$ cat src/rtl/controle_escrita_registrador.sv
// Register-file write-port arbiter: grants writeback or external loader.
// Ports: clock/reset, wb_* and ent_* requests; we/waddr/wdata, sel_clock, ent_pronto, stall.
module controle_escrita_registrador #(
  parameter int ADDR_W     = 5,
  parameter int DATA_W     = 32,
  parameter int MAX_ESPERA = 4
) (
  input  logic              clock,
  input  logic              reset,
  input  logic              wb_valido,
  input  logic [ADDR_W-1:0] wb_rd,
  input  logic [DATA_W-1:0] wb_dado,
  input  logic              ent_valido,
  input  logic [ADDR_W-1:0] ent_reg,
  input  logic [DATA_W-1:0] ent_dado,
  output logic              ent_pronto,
  output logic              stall,
  output logic [1:0]        sel_clock,
  output logic              we,
  output logic [ADDR_W-1:0] waddr,
  output logic [DATA_W-1:0] wdata
);

  localparam logic [1:0] OCIOSO      = 2'b00;
  localparam logic [1:0] ESCRITA_WB  = 2'b01;
  localparam logic [1:0] ESCRITA_ENT = 2'b10;
  localparam logic [3:0] LP_MAX      = 4'(MAX_ESPERA);

  logic [1:0]        r_estado;
  logic [3:0]        r_espera;
  logic              r_we;
  logic              r_pronto;
  logic [ADDR_W-1:0] r_waddr;
  logic [DATA_W-1:0] r_wdata;

  logic w_ent_eff;
  logic w_forca;
  logic w_grant_ent;
  logic w_grant_wb;

  // External request is masked for one cycle after its grant so the
  // requester has a guard cycle to drop ent_valido.
  assign w_ent_eff   = ent_valido && (r_estado != ESCRITA_ENT);
  assign w_forca     = (r_espera == LP_MAX);
  assign w_grant_ent = w_ent_eff && (!wb_valido || w_forca);
  assign w_grant_wb  = wb_valido && !w_grant_ent;

  assign stall = wb_valido && w_ent_eff && w_forca;

  always_ff @(posedge clock or posedge reset) begin
    if (reset) begin
      r_estado <= OCIOSO;
      r_espera <= 4'd0;
      r_we     <= 1'b0;
      r_pronto <= 1'b0;
      r_waddr  <= '0;
      r_wdata  <= '0;
    end else begin
      unique case (1'b1)
        w_grant_ent: begin
          r_estado <= ESCRITA_ENT;
          r_we     <= 1'b1;
          r_pronto <= 1'b1;
          r_waddr  <= ent_reg;
          r_wdata  <= ent_dado;
        end
        w_grant_wb: begin
          r_estado <= ESCRITA_WB;
          r_we     <= 1'b1;
          r_pronto <= 1'b0;
          r_waddr  <= wb_rd;
          r_wdata  <= wb_dado;
        end
        default: begin
          r_estado <= OCIOSO;
          r_we     <= 1'b0;
          r_pronto <= 1'b0;
        end
      endcase

      // Starvation counter: counts external cycles lost to writeback.
      if (w_grant_ent || !ent_valido) begin
        r_espera <= 4'd0;
      end else if (w_ent_eff && w_grant_wb && r_espera != 4'hF) begin
        r_espera <= r_espera + 4'd1;
      end
    end
  end

  assign sel_clock  = r_estado;
  assign we         = r_we;
  assign ent_pronto = r_pronto;
  assign waddr      = r_waddr;
  assign wdata      = r_wdata;

endmodule

$ cat config.mk
export PLATFORM = ihp-sg13g2
export DESIGN_NAME = controle_escrita_registrador
export DESIGN_NICKNAME = d
export VERILOG_FILES = /design/src/rtl/controle_escrita_registrador.sv
export SDC_FILE = /design/constraint.sdc
export NUM_CORES = 1
export LEC_CHECK = 0
export ABC_CLOCK_PERIOD_IN_PS = 1100
export BUFFER_PORTS_ARGS = -buffer_cell sg13g2_buf_1
export CAP_MARGIN = 20
export CORE_AREA = 20 20 121 134
export DETAILED_ROUTE_END_ITERATION = 6
export DIE_AREA = 0 0 141 154
export PLACE_DENSITY_LB_ADDON = 0.1
export SYNTH_ARGS = -nofsm -noshare
export SYNTH_HDL_FRONTEND = slang
export SYNTH_SLANG_ARGS = --single-unit
$ cat constraint.sdc
create_clock -name clock -period 1.1 [get_ports clock]
set_input_delay 0.165 -clock clock [delete_from_list [all_inputs] [get_ports clock]]
set_output_delay 0.165 -clock clock [all_outputs]
set_load 0.02 [all_outputs]
==> impl_table.tex, run 1 <==
\begin{tabular}{lr}
\hline
Metric & Value \\
\hline
\multicolumn{2}{l}{\textbf{Timing}} \\
Final setup violation count & 1 \\
Final-layout worst hold slack & 0.134 ns \\
Slew Viols, Final & 0 \\
Post-route clock period utilization & 101\% \\
Final worst slack & -0.0135 ns \\
Number of max-fanout violations in the final report & 0 \\
Worst clock skew on the final layout & 0.00491 ns \\
Final setup TNS & -0.0135 ns \\
Period minus WS final & 1.11 ns \\
Final count of hold timing violations & 0 \\
Max\_slew headroom & 90.9\% \\
Setup repair after global routing missed its margin & yes \\
Achievable frequency & 898 MHz \\
Slew @ Worst Pin & 0.228 ns \\
\multicolumn{2}{l}{\textbf{Floorplanning}} \\
Number of primary I/O pins & 120 \\
Overall die area & 21,700 sq um \\
Initial standard-cell utilization of the core & 45.7\% \\
Die extent in y & 154 microns \\
Number of standard-cell rows in the floorplan & 29 \\
Standard cell core area & 11,000 sq um \\
Die X & 141 microns \\
Taps Inserted & 0 \\
\multicolumn{2}{l}{\textbf{Worst setup path}} \\
Number of cells on the worst reg-to-reg path & 7 \\
CP Cell Sequence & nor2b\_2 -> nand4\_1 -> buf\_4 -> nor2\_2 -> buf\_2 \\
Critical path launch point type & flip-flop \\
CP max-delay cell & sg13g2\_dfrbpq\_2 \\
Reg-to-reg endpoint & wdata[10]\$\_DFFE\_PP0P\_ \\
Crit path max-delay family & simple AND/OR/NAND/NOR gates \\
Startpoint of the worst-slack reg-to-reg timing path & r\_espera[0]\$\_DFFE\_PP0P\_ \\
Kind of capture point of the worst setup path & output port \\
Crit path buffers/inverters & 2 \\
Peak per-stage delay on the critical path & 0.19 ns \\
Setup CP Type & reg -> out \\
Req. time, crit path & 0.94 ns \\
Largest fanout on the critical path & 2 \\
Worst reg2reg setup slack & 0.01 ns \\
Worst path arrival time & 0.95 ns \\
\multicolumn{2}{l}{\textbf{Synth}} \\
Cell variety after synth & 26 \\
Netlist Area Pre-Place & 5050 sq um \\
Syn. warnings & 1 \\
Post-synthesis sequential area ratio & 42.7\% \\
\#FFs+latches synth & 44 \\
Nets in the synthesized netlist & 373 \\
Post-Synthesis Cells & 295 \\
Post-Synthesis Mean Instance Area & 17.1 sq um \\
\multicolumn{2}{l}{\textbf{Placement}} \\
Number of I/O port buffers & 119 \\
Area after DPL & 6160 sq um \\
Half-perimeter wire length of the detailed placement result & 10,400 microns \\
Placer Congestion & 0.552 \\
\multicolumn{2}{l}{\textbf{Power and ir drop}} \\
Peak supply drop & 0.00586 V \\
Total internal power & 2.83 mW \\
Comb power frac & 16.9\% \\
Switching component of the power & 781 uW \\
Part of the power in the clock network & 19.1\% \\
Leakage dissipation & 302 nW \\
Reg power frac & 64.1\% \\
Power per cell area & 524 nW/um\^{}2 \\
Switching power as a share of total power & 21.6\% \\
\multicolumn{2}{l}{\textbf{Clock tree}} \\
Num CTS Buffers & 9 \\
Clock tree from TritonCTS & done \\
Register clock-pin slew on the reported worst setup and hold paths & 0.05 ns \\
Buffers from clock root to sink, at most & 2 \\
H-tree levels & 3 \\
Hold Buf Count CTS & 0 \\
Clock Sinks & 44 \\
Clock insertion delay at the later pin of the skew report & 0.23 ns \\
CTS root buffer & sg13g2\_buf\_4 \\
\multicolumn{2}{l}{\textbf{Global routing}} \\
Gr ovfl total & 0 \\
Maximum number of pins on one net before global-route repair & 9 \\
Global-route wire length before repair & 19,500 microns \\
Antenna violations before repair & 0 \\
Number of global-route vias before repair & 2,915 \\
Aggregate global-route resource usage & 8.09\% \\
\multicolumn{2}{l}{\textbf{Min path}} \\
Hold WC Path Type & in -> reg \\
Worst Min Path Start & ent\_dado[16] \\
Worst Hold Endpoint & wdata[16]\$\_DFFE\_PP0P\_ \\
Hold path cells & 3 \\
\multicolumn{2}{l}{\textbf{Finish}} \\
Count of inserted antenna diode cells & 0 \\
Area growth from synthesis to layout & 36.5\% \\
Post-route cell area & 6890 sq um \\
Final core occ & 62.4\% \\
Share of cells above drive strength 1 & 31.4\% \\
Number of nets in the final layout & 547 \\
\multicolumn{2}{l}{\textbf{Run status}} \\
Run status & finished, violations left \\
Violated checks & negative setup slack \\
\multicolumn{2}{l}{\textbf{Detailed routing}} \\
Initial drt markers & 133 \\
Routed wire length & 13,300 microns \\
Detail-routed via count per cell & 5.94 \\
Detailed-routed wire length on Metal3 & 5840 microns \\
Routed WL per cell & 28.3 microns \\
Number of antenna-violating nets in the routed design & 0 \\
Total iterations of the first detailed-routing run & 4 \\
Metal2 WL & 7130 microns \\
Residual DRC count & 0 \\
Routed length on Metal4 & 365 microns \\
Total number of vias & 2,800 \\
\multicolumn{2}{l}{\textbf{Run}} \\
Total of max-cap violations & 0 \\
\hline
\end{tabular}
[final cells by class]
class / instances / area (sq um)
Sequential cell: 44 / 2160
Inverter: 3 / 18.1
Fill cell: 600 / 4150
Clock inverter: 4 / 21.8
Timing Repair Buffer: 193 / 1930
Clock buffer: 9 / 131
Multi-Input combinational cell: 218 / 2630
[registers in the layout, summed over array words and instances, names as in the netlist]
signal	cells
wdata	32
waddr	5
r_espera	4
sel_clock	2
we	1
[cell usage in the layout, fill, tap and decap left out]
master and count:
sg13g2_a21o_1 1, sg13g2_a21oi_1 5, sg13g2_a22oi_1 1, sg13g2_and2_1 1, sg13g2_buf_1 150, sg13g2_buf_16 6, sg13g2_buf_2 16, sg13g2_buf_4 17
sg13g2_buf_8 13, sg13g2_dfrbpq_1 39, sg13g2_dfrbpq_2 5, sg13g2_inv_1 6, sg13g2_inv_2 1, sg13g2_nand2_1 3, sg13g2_nand2_2 1, sg13g2_nand2b_1 1
sg13g2_nand2b_2 1, sg13g2_nand4_1 2, sg13g2_nor2_1 17, sg13g2_nor2_2 29, sg13g2_nor2b_2 2, sg13g2_nor3_1 91, sg13g2_nor3_2 21, sg13g2_nor4_1 2
sg13g2_nor4_2 36, sg13g2_o21ai_1 3, sg13g2_or2_1 1
[through the flow]
stage	power, mW	instances	setup WS, ns
2_1_floorplan	2.65	295	0.0664
3_3_place_gp	2.91	442	0.0343
3_5_place_dp	2.92	442	0.0219
4_1_cts	3.61	462	-0.0139
5_1_grt	3.75	471	-0.0732
6_report	3.61	471	-0.0135
[synth_stat cells]
library cell	n	area (sq um)
sg13g2_nor3_1	95	862
sg13g2_dfrbpq_1	44	2160
sg13g2_nor4_2	30	653
sg13g2_nor2_1	29	210
sg13g2_nor2_2	17	185
sg13g2_nor3_2	17	278
sg13g2_buf_1	11	79.8
sg13g2_buf_2	10	90.7
sg13g2_nor4_1	8	87.1
sg13g2_a21oi_1	5	45.4
sg13g2_buf_4	4	58.1
sg13g2_buf_8	3	70.8
sg13g2_inv_1	3	16.3
sg13g2_nand2_1	3	21.8
sg13g2_o21ai_1	3	27.2
sg13g2_buf_16	2	90.7
sg13g2_nand4_1	2	21.8
sg13g2_a21o_1	1	12.7
sg13g2_a22oi_1	1	10.8
sg13g2_and2_1	1	9.07
sg13g2_nand2_2	1	10.9
sg13g2_nand2b_1	1	9.07
sg13g2_nand2b_2	1	14.5
sg13g2_nor2b_1	1	9.07
sg13g2_nor2b_2	1	12.7
sg13g2_or2_1	1	9.07
[routing by layer]
metal / up-vias / GRT usage [%] / part of all wire, %
Metal1: 1458 / - / -
Metal2: 1269 / 20.7 / 53
Metal3: 70 / 12.6 / 44
Metal4: 3 / 0 / 2.7
Metal5: - / 0 / 0.037
[worst max-delay path by stage]
| stage | startpoint | to | slack [ns] | cells after the start |
|---|---|---|---|---|
| finish | r_espera[2]$_DFFE_PP0P_ | stall | -0.01 | 5 |
| global route | r_espera[2]$_DFFE_PP0P_ | stall | -0.07 | 5 |
| CTS | r_espera[1]$_DFFE_PP0P_ | stall | -0.01 | 5 |
| detailed placement | sel_clock[1]$_DFF_PP0_ | wdata[13]$_DFFE_PP0P_ | 0.02 | 6 |
| global placement | sel_clock[1]$_DFF_PP0_ | wdata[4]$_DFFE_PP0P_ | 0.03 | 6 |
| floorplan | sel_clock[0]$_DFF_PP0_ | stall | 0.07 | 5 |
[tightest hold or removal path, delay by kind of cell]
kind | cells | cell delay, ns
simple gates | 2 | 0.09
buf+inv | 1 | 0.07
[power groups by stage]
stage	clock [mW]	combinational [mW]	sequential, mW
final	0.688	0.609	2.31
after global routing	0.761	0.662	2.32
after CTS	0.707	0.591	2.31
after detailed placement	0	0.585	2.33
after global placement	0	0.576	2.34
after floorplan	0	0.241	2.40
[cell families (layout without fill, tap and decap cells)]
logic type,Yosys count,after routing,share of synthesized area (%)
simple gates,208,208,47.4
flops,44,44,42.7
buf+inv,33,209,8.05
compound gates,10,10,1.90
[what timing repair did]
action	4_1_cts	5_1_grt
resized for setup	15	44
setup buffers	7	11
pin swaps	2	5
cloned	0	0
setup endpoints to repair	1	38
No activity file was read; power rests on OpenSTA's default activity.
==> run 2, diff against run 1 <==
--- a/config.mk
+++ b/config.mk
@@ -6,12 +6,12 @@
 export NUM_CORES = 1
 export LEC_CHECK = 0
 export ABC_CLOCK_PERIOD_IN_PS = 1100
-export BUFFER_PORTS_ARGS = -buffer_cell sg13g2_buf_1
-export CAP_MARGIN = 20
-export CORE_AREA = 20 20 121 134
+export CORE_AREA = 20 20 111 123
 export DETAILED_ROUTE_END_ITERATION = 6
-export DIE_AREA = 0 0 141 154
+export DIE_AREA = 0 0 131 143
+export DONT_BUFFER_PORTS = 1
 export PLACE_DENSITY_LB_ADDON = 0.1
+export RECOVER_POWER = 100
 export SYNTH_ARGS = -nofsm -noshare
 export SYNTH_HDL_FRONTEND = slang
 export SYNTH_SLANG_ARGS = --single-unit
==> impl_table.tex, run 2 (synthesis results as in run 1) <==
\begin{tabular}{lr}
\hline
Metric & Value \\
\hline
\multicolumn{2}{l}{\textbf{Global routing}} \\
Metal3 track utilization from global routing & 13.4\% (+0.82 points) \\
Global-route wire length before repair & 17,100 microns (-12\%) \\
Antenna violations before repair & 0 (unchanged) \\
Maximum number of pins on one net before global-route repair & 80 (+71) \\
Number of global-route vias before repair & 2,357 (-19\%) \\
Gr ovfl total & 0 (unchanged) \\
Aggregate global-route resource usage & 8.49\% (+0.39 points) \\
Grt Metal4 use & 0.130\% (+0.13 points) \\
Metal2 layer usage reported by global route & 21.6\% (+0.90 points) \\
Most utilized layer in the global route result & Metal2 \\
\multicolumn{2}{l}{\textbf{Timing}} \\
Slew @ Worst Pin & 0.237 ns (+0.00882 ns) \\
Final worst slack & -0.0429 ns (-0.0294 ns) \\
Post-route clock period utilization & 104\% (+2.7 points) \\
Worst clock skew on the final layout & 0.00661 ns (+0.00170 ns) \\
Achievable frequency & 875 MHz (-2.6\%) \\
Setup repair after global routing missed its margin & yes \\
Final setup violation count & 3 (+2) \\
Number of max-fanout violations in the final report & 0 (unchanged) \\
Final count of hold timing violations & 0 (unchanged) \\
Period minus WS final & 1.14 ns (+0.0294 ns) \\
Max\_slew headroom & 90.5\% (-0.35 points) \\
Final-layout worst hold slack & 0.0241 ns (-0.109 ns) \\
Slew Viols, Final & 0 (unchanged) \\
Final setup TNS & -0.0925 ns (-0.0790 ns) \\
\multicolumn{2}{l}{\textbf{Detailed routing}} \\
Total number of vias & 2,247 (-20\%) \\
Routed wire length & 11,800 microns (-12\%) \\
Routed length on Metal4 & 145 microns (-60\%) \\
Residual DRC count & 0 (unchanged) \\
Initial drt markers & 175 (+32\%) \\
Detail-routed via count per cell & 6.71 (+13\%) \\
Number of antenna-violating nets in the routed design & 0 (unchanged) \\
Metal2 WL & 6360 microns (-11\%) \\
Detailed-routed wire length on Metal3 & 5250 microns (-10\%) \\
Total iterations of the first detailed-routing run & 4 (unchanged) \\
Routed WL per cell & 35.1 microns (+24\%) \\
\multicolumn{2}{l}{\textbf{Run status}} \\
Run status & finished, violations left \\
Violated checks & negative setup slack \\
\multicolumn{2}{l}{\textbf{Floorplanning}} \\
Die extent in y & 143 microns (-7.1\%) \\
Number of standard-cell rows in the floorplan & 26 (-10\%) \\
Standard cell core area & 8920 sq um (-19\%) \\
Taps Inserted & 0 (unchanged) \\
Initial standard-cell utilization of the core & 56.7\% (+11 points) \\
Number of primary I/O pins & 120 (unchanged) \\
Die X & 131 microns (-7.1\%) \\
Overall die area & 18,700 sq um (-14\%) \\
\multicolumn{2}{l}{\textbf{Finish}} \\
Number of nets in the final layout & 411 (-25\%) \\
Leading cell type in the layout, fill and taps excluded & sg13g2\_nor3\_1 \\
Flip-flop count of the largest register after layout & 32 (unchanged) \\
Area growth from synthesis to layout & 10.6\% \\
Multi-input combinational cell area & 2540 sq um (-3.4\%) \\
Final core occ & 62.7\% (+0.28 points) \\
Count of inserted antenna diode cells & 0 (unchanged) \\
Filler cells & 463 (-23\%) \\
Share of cells above drive strength 1 & 35.8\% (+4.4 points) \\
Reg area & 2160 sq um (-0.17\%) \\
Most frequent cells in the layout & sg13g2\_nor3\_1 (94), sg13g2\_dfrbpq\_1 (41), sg13g2\_nor4\_2 (33) \\
\multicolumn{2}{l}{\textbf{Worst setup path}} \\
Largest fanout on the critical path & 7 (+5) \\
Critical path launch point type & flip-flop \\
Kind of capture point of the worst setup path & flip-flop \\
Worst path arrival time & 1.25 ns (+0.30 ns) \\
Setup CP Type & reg -> reg \\
Req. time, crit path & 1.21 ns (+0.27 ns) \\
\multicolumn{2}{l}{\textbf{Power and ir drop}} \\
Leakage dissipation & 240 nW (-20\%) \\
Power per cell area & 608 nW/um\^{}2 (+16\%) \\
Peak supply drop & 0.00486 V (-17\%) \\
\multicolumn{2}{l}{\textbf{Clock tree}} \\
Num CTS Buffers & 9 (unchanged) \\
CTS root buffer & sg13g2\_buf\_4 \\
H-tree levels & 3 (unchanged) \\
Register clock-pin slew on the reported worst setup and hold paths & 0.05 ns (about the same) \\
Clock tree from TritonCTS & done \\
Hold Buf Count CTS & 0 (unchanged) \\
Clock Sinks & 44 (unchanged) \\
Buffers from clock root to sink, at most & 2 (unchanged) \\
Clock insertion delay at the later pin of the skew report & 0.23 ns (about the same) \\
\multicolumn{2}{l}{\textbf{Placement}} \\
Worst slack at placement & 0.0546 ns (+0.0327 ns) \\
Number of I/O port buffers & 0 (-100\%) \\
Placer Congestion & 0.548 (-0.69\%) \\
Half-perimeter wire length of the detailed placement result & 8950 microns (-14\%) \\
\multicolumn{2}{l}{\textbf{Run}} \\
Total of max-cap violations & 0 (unchanged) \\
\multicolumn{2}{l}{\textbf{Min path}} \\
Hold WC Path Type & in -> reg \\
\hline
\end{tabular}
run 2: cell types whose count changed in the layout (fill, tap and decap cells not counted), sizes merged:
cell / change
buf: -136
run 2: worst max-delay path: stages, from the launching register on:
cell and delay, ns:
sg13g2_dfrbpq_1 0.21, sg13g2_nor2b_1 0.20, sg13g2_nor4_2 0.09, sg13g2_buf_1 0.12
sg13g2_buf_8 0.11, sg13g2_buf_8 0.08, sg13g2_nor3_1 0.15, sg13g2_nor4_2 0.07
run 2: cell type report:
type / count / area share [%]
inverters: 3 / 0.292
repair buffers: 57 / 12.9
clock buffers: 9 / 2.34
flip-flops and latches: 44 / 38.7
multi-input cells: 218 / 45.5
clock inverters: 4 / 0.390
run 2: metal layers:
layer   vias to the layer above  share of wire [%]
Metal1                     1186                  -
Metal2                     1036                 54
Metal3                       25                 45
Metal4                        0                1.2
Metal5                        -                  0
run 2: where the power goes:
part / switching [mW] / total (mW) / internal, mW
sequential: 0.145 / 2.41 / 2.26
clock: 0.378 / 0.690 / 0.312
combinational: 0.158 / 0.299 / 0.141
run 2: stage by stage:
step | std cells | instance area, sq um | power (mW)
after global routing | 335 | 5590 | 3.50
after detailed placement | 313 | 5120 | 2.72
after CTS | 332 | 5370 | 3.41
after floorplan | 295 | 5050 | 2.65
final | 335 | 5590 | 3.40
after global placement | 313 | 5120 | 2.72
run 2: final timing paths:
check	start	end	slack, ns	cells past startpoint
max	sel_clock[1]$_DFF_PP0_	wdata[22]$_DFFE_PP0P_	-0.04	7
min	ent_valido	r_espera[3]$_DFFE_PP0P_	0.02	2
max reg2reg	sel_clock[1]$_DFF_PP0_	wdata[22]$_DFFE_PP0P_	-0.04	7
min reg2reg	r_espera[1]$_DFFE_PP0P_	r_espera[1]$_DFFE_PP0P_	0.34	2
max in group asynchronous	reset	waddr[3]$_DFFE_PP0P_	0.38	3
min in group asynchronous	reset	r_espera[3]$_DFFE_PP0P_	0.18	1
run 2: repair_timing:
item | CTS | global route
gates resized for setup | 12 | 31
hold endpoints to repair | 0 | 0
pin swaps | 2 | 5
setup buffers | 6 | 5
endpoints found under the setup margin | 1 | 38
==> run 3, diff against run 2 <==
--- a/config.mk
+++ b/config.mk
@@ -7,11 +7,13 @@
 export LEC_CHECK = 0
 export ABC_CLOCK_PERIOD_IN_PS = 1100
 export CORE_AREA = 20 20 111 123
+export CTS_CLUSTER_DIAMETER = 80
 export DETAILED_ROUTE_END_ITERATION = 6
 export DIE_AREA = 0 0 131 143
 export DONT_BUFFER_PORTS = 1
 export PLACE_DENSITY_LB_ADDON = 0.1
 export RECOVER_POWER = 100
+export SKIP_LAST_GASP = 1
 export SYNTH_ARGS = -nofsm -noshare
 export SYNTH_HDL_FRONTEND = slang
 export SYNTH_SLANG_ARGS = --single-unit
==> impl_table.tex, run 3 (synthesis results as in run 1) <==
\begin{tabular}{lr}
\hline
Metric & Value \\
\hline
\multicolumn{2}{l}{\textbf{Run status}} \\
Run status & finished, violations left \\
Violated checks & negative setup slack \\
\multicolumn{2}{l}{\textbf{Finish}} \\
Filler cells & 480 (+3.7\%) \\
Share of cells above drive strength 1 & 34.8\% (-1.0 points) \\
Most frequent cells in the layout & sg13g2\_nor3\_1 (94), sg13g2\_dfrbpq\_1 (41), sg13g2\_nor4\_2 (32) \\
Final std cells w/o fill & 336 (+0.30\%) \\
Area growth from synthesis to layout & 9.70\% \\
Count of inserted antenna diode cells & 0 (unchanged) \\
Leading cell type in the layout, fill and taps excluded & sg13g2\_nor3\_1 \\
Flip-flop count of the largest register after layout & 32 (unchanged) \\
Number of nets in the final layout & 412 (+0.24\%) \\
\multicolumn{2}{l}{\textbf{Power and ir drop}} \\
Power per cell area & 612 nW/um\^{}2 (+0.55\%) \\
Final Total Pwr & 3.39 mW (-0.30\%) \\
Leakage dissipation & 239 nW (-0.54\%) \\
Peak supply drop & 0.00487 V (+0.19\%) \\
\multicolumn{2}{l}{\textbf{Worst setup path}} \\
Kind of capture point of the worst setup path & output port \\
CP Cell Sequence & nor2b\_2 -> nand4\_1 -> buf\_4 -> nor2\_2 -> buf\_2 \\
CP max-delay cell & sg13g2\_dfrbpq\_1 \\
Capture point of the critical path & stall \\
Number of cells on the worst reg-to-reg path & 7 (unchanged) \\
Startpoint of the worst-slack reg-to-reg timing path & sel\_clock[1]\$\_DFF\_PP0\_ \\
Worst reg2reg setup slack & -0.01 ns (+0.03 ns) \\
Largest fanout on the critical path & 2 (-5) \\
Crit path max-delay family & simple AND/OR/NAND/NOR gates \\
Critical path launch point type & flip-flop \\
Number of logic stages on the critical path including buffering & 5 (-2) \\
Setup CP Type & reg -> out \\
Crit path buffers/inverters & 2 (-1) \\
Reg-to-reg endpoint & wdata[14]\$\_DFFE\_PP0P\_ \\
Worst path arrival time & 0.97 ns (-0.28 ns) \\
Req. time, crit path & 0.94 ns (-0.27 ns) \\
Startpoint of the worst setup timing path & r\_espera[2]\$\_DFFE\_PP0P\_ \\
Peak per-stage delay on the critical path & 0.19 ns (-0.02 ns) \\
\multicolumn{2}{l}{\textbf{Global routing}} \\
Gr ovfl total & 0 (unchanged) \\
Aggregate global-route resource usage & 8.49\% (about the same) \\
Maximum number of pins on one net before global-route repair & 80 (unchanged) \\
Global-route wire length before repair & 17,100 microns (-0.30\%) \\
Antenna violations before repair & 0 (unchanged) \\
Number of global-route vias before repair & 2,333 (-1.0\%) \\
\multicolumn{2}{l}{\textbf{Clock tree}} \\
Clock insertion delay at the later pin of the skew report & 0.23 ns (about the same) \\
Clock tree from TritonCTS & done \\
Clock Sinks & 44 (unchanged) \\
H-tree levels & 3 (unchanged) \\
Num CTS Buffers & 9 (unchanged) \\
Register clock-pin slew on the reported worst setup and hold paths & 0.05 ns (about the same) \\
Hold Buf Count CTS & 0 (unchanged) \\
Buffers from clock root to sink, at most & 2 (unchanged) \\
CTS root buffer & sg13g2\_buf\_4 \\
\multicolumn{2}{l}{\textbf{Timing}} \\
Final-layout worst hold slack & 0.0240 ns (-0.0000762 ns) \\
Final setup violation count & 2 (-1) \\
Setup repair after global routing missed its margin & yes \\
Max\_slew headroom & 90.4\% (-0.098 points) \\
Post-route clock period utilization & 104\% (-0.34 points) \\
Achievable frequency & 878 MHz (+0.33\%) \\
Final setup TNS & -0.0453 ns (+0.0472 ns) \\
Worst clock skew on the final layout & 0.00754 ns (+0.000936 ns) \\
Final worst slack & -0.0391 ns (+0.00378 ns) \\
Slew @ Worst Pin & 0.240 ns (+0.00246 ns) \\
Number of max-fanout violations in the final report & 0 (unchanged) \\
Final count of hold timing violations & 0 (unchanged) \\
Slew Viols, Final & 0 (unchanged) \\
Period minus WS final & 1.14 ns (-0.00378 ns) \\
\multicolumn{2}{l}{\textbf{Run}} \\
Total of max-cap violations & 0 (unchanged) \\
\multicolumn{2}{l}{\textbf{Detailed routing}} \\
Total number of vias & 2,235 (-0.53\%) \\
Routed WL per cell & 34.6 microns (-1.3\%) \\
Number of antenna-violating nets in the routed design & 0 (unchanged) \\
Residual DRC count & 0 (unchanged) \\
Initial drt markers & 148 (-15\%) \\
Total iterations of the first detailed-routing run & 4 (unchanged) \\
Detail-routed via count per cell & 6.65 (-0.83\%) \\
Routed wire length & 11,600 microns (-1.0\%) \\
\multicolumn{2}{l}{\textbf{Placement}} \\
Placed Cells & 313 (unchanged) \\
Placer Congestion & 0.548 (unchanged) \\
Number of I/O port buffers & 0 (unchanged) \\
Half-perimeter wire length of the detailed placement result & 8950 microns (unchanged) \\
\multicolumn{2}{l}{\textbf{Floorplanning}} \\
Die X & 131 microns (unchanged) \\
Die extent in y & 143 microns (unchanged) \\
Overall die area & 18,700 sq um (unchanged) \\
Taps Inserted & 0 (unchanged) \\
Number of standard-cell rows in the floorplan & 26 (unchanged) \\
Standard cell core area & 8920 sq um (unchanged) \\
Initial standard-cell utilization of the core & 56.7\% (unchanged) \\
Number of primary I/O pins & 120 (unchanged) \\
\multicolumn{2}{l}{\textbf{Min path}} \\
Hold WC Path Type & in -> reg \\
\hline
\end{tabular}
==> run 3: cell types whose count changed in the layout (fill, tap and decap cells not counted) <==
| cell | before | now |
|---|---|---|
| sg13g2_nor4_1 | 5 | 6 |
| sg13g2_nor4_2 | 33 | 32 |
| sg13g2_buf_1 | 23 | 25 |
| sg13g2_nor2_2 | 21 | 20 |
| sg13g2_buf_8 | 12 | 9 |
| sg13g2_nor2_1 | 25 | 26 |
| sg13g2_buf_4 | 15 | 16 |
| sg13g2_buf_2 | 15 | 16 |
==> run 3: area by class of cell <==
type,instances,area [sq um],share of cell area (%)
clock inverter,4,21.8,0.393
multi-input combinational,218,2530,45.6
sequential,44,2160,39.0
timing repair buffer,58,686,12.4
inverter,3,16.3,0.295
clock buffer,9,131,2.36
==> run 3: what timing repair did <==
action / 4_1_cts / 5_1_grt
gates resized for setup: 6 / 31
pin swaps: 1 / 4
endpoints found under the setup margin: 1 / 38
setup buffers: 6 / 6
==> run 3: worst min-delay path by stage <==
stage | start | cells past startpoint | endpoint
floorplan | ent_valido | 2 | r_espera[2]$_DFFE_PP0P_
global placement | ent_valido | 2 | r_espera[3]$_DFFE_PP0P_
detailed placement | ent_valido | 2 | r_espera[3]$_DFFE_PP0P_
CTS | ent_valido | 2 | r_espera[3]$_DFFE_PP0P_
global route | ent_valido | 2 | r_espera[2]$_DFFE_PP0P_
finish | ent_valido | 2 | r_espera[3]$_DFFE_PP0P_
==> run 3: layer usage <==
layer / GRT usage [%] / vias up / routed length [microns]
Metal1: - / 1189 / -
Metal2: 21.6 / 1011 / 6260
Metal3: 13.4 / 31 / 5200
Metal4: 0.208 / 4 / 157
Metal5: 0 / - / 16
==> run 3: power by group <==
part           internal [mW]  switching (mW)  total (mW)
Clock                  0.312           0.369       0.681
Combinational          0.141           0.156       0.297
Sequential              2.27           0.145        2.41
==> run 3: worst register-to-register path, delay by kind of cell (launching register included) <==
kind / cells / stage delay (ns)
simple gates: 4 / 0.48
flops: 1 / 0.21
buf+inv: 3 / 0.31
==> run 3: metrics by stage <==
stage | utilization [%] | cell area (sq um) | worst slack (ns)
4_1_cts | 59.8 | 5330 | -0.0380
6_report | 62.1 | 5540 | -0.0391
3_5_place_dp | 57.4 | 5120 | 0.0546
5_1_grt | 62.1 | 5540 | -0.118
2_1_floorplan | - | 5050 | 0.0664
3_3_place_gp | 57.4 | 5120 | 0.0542
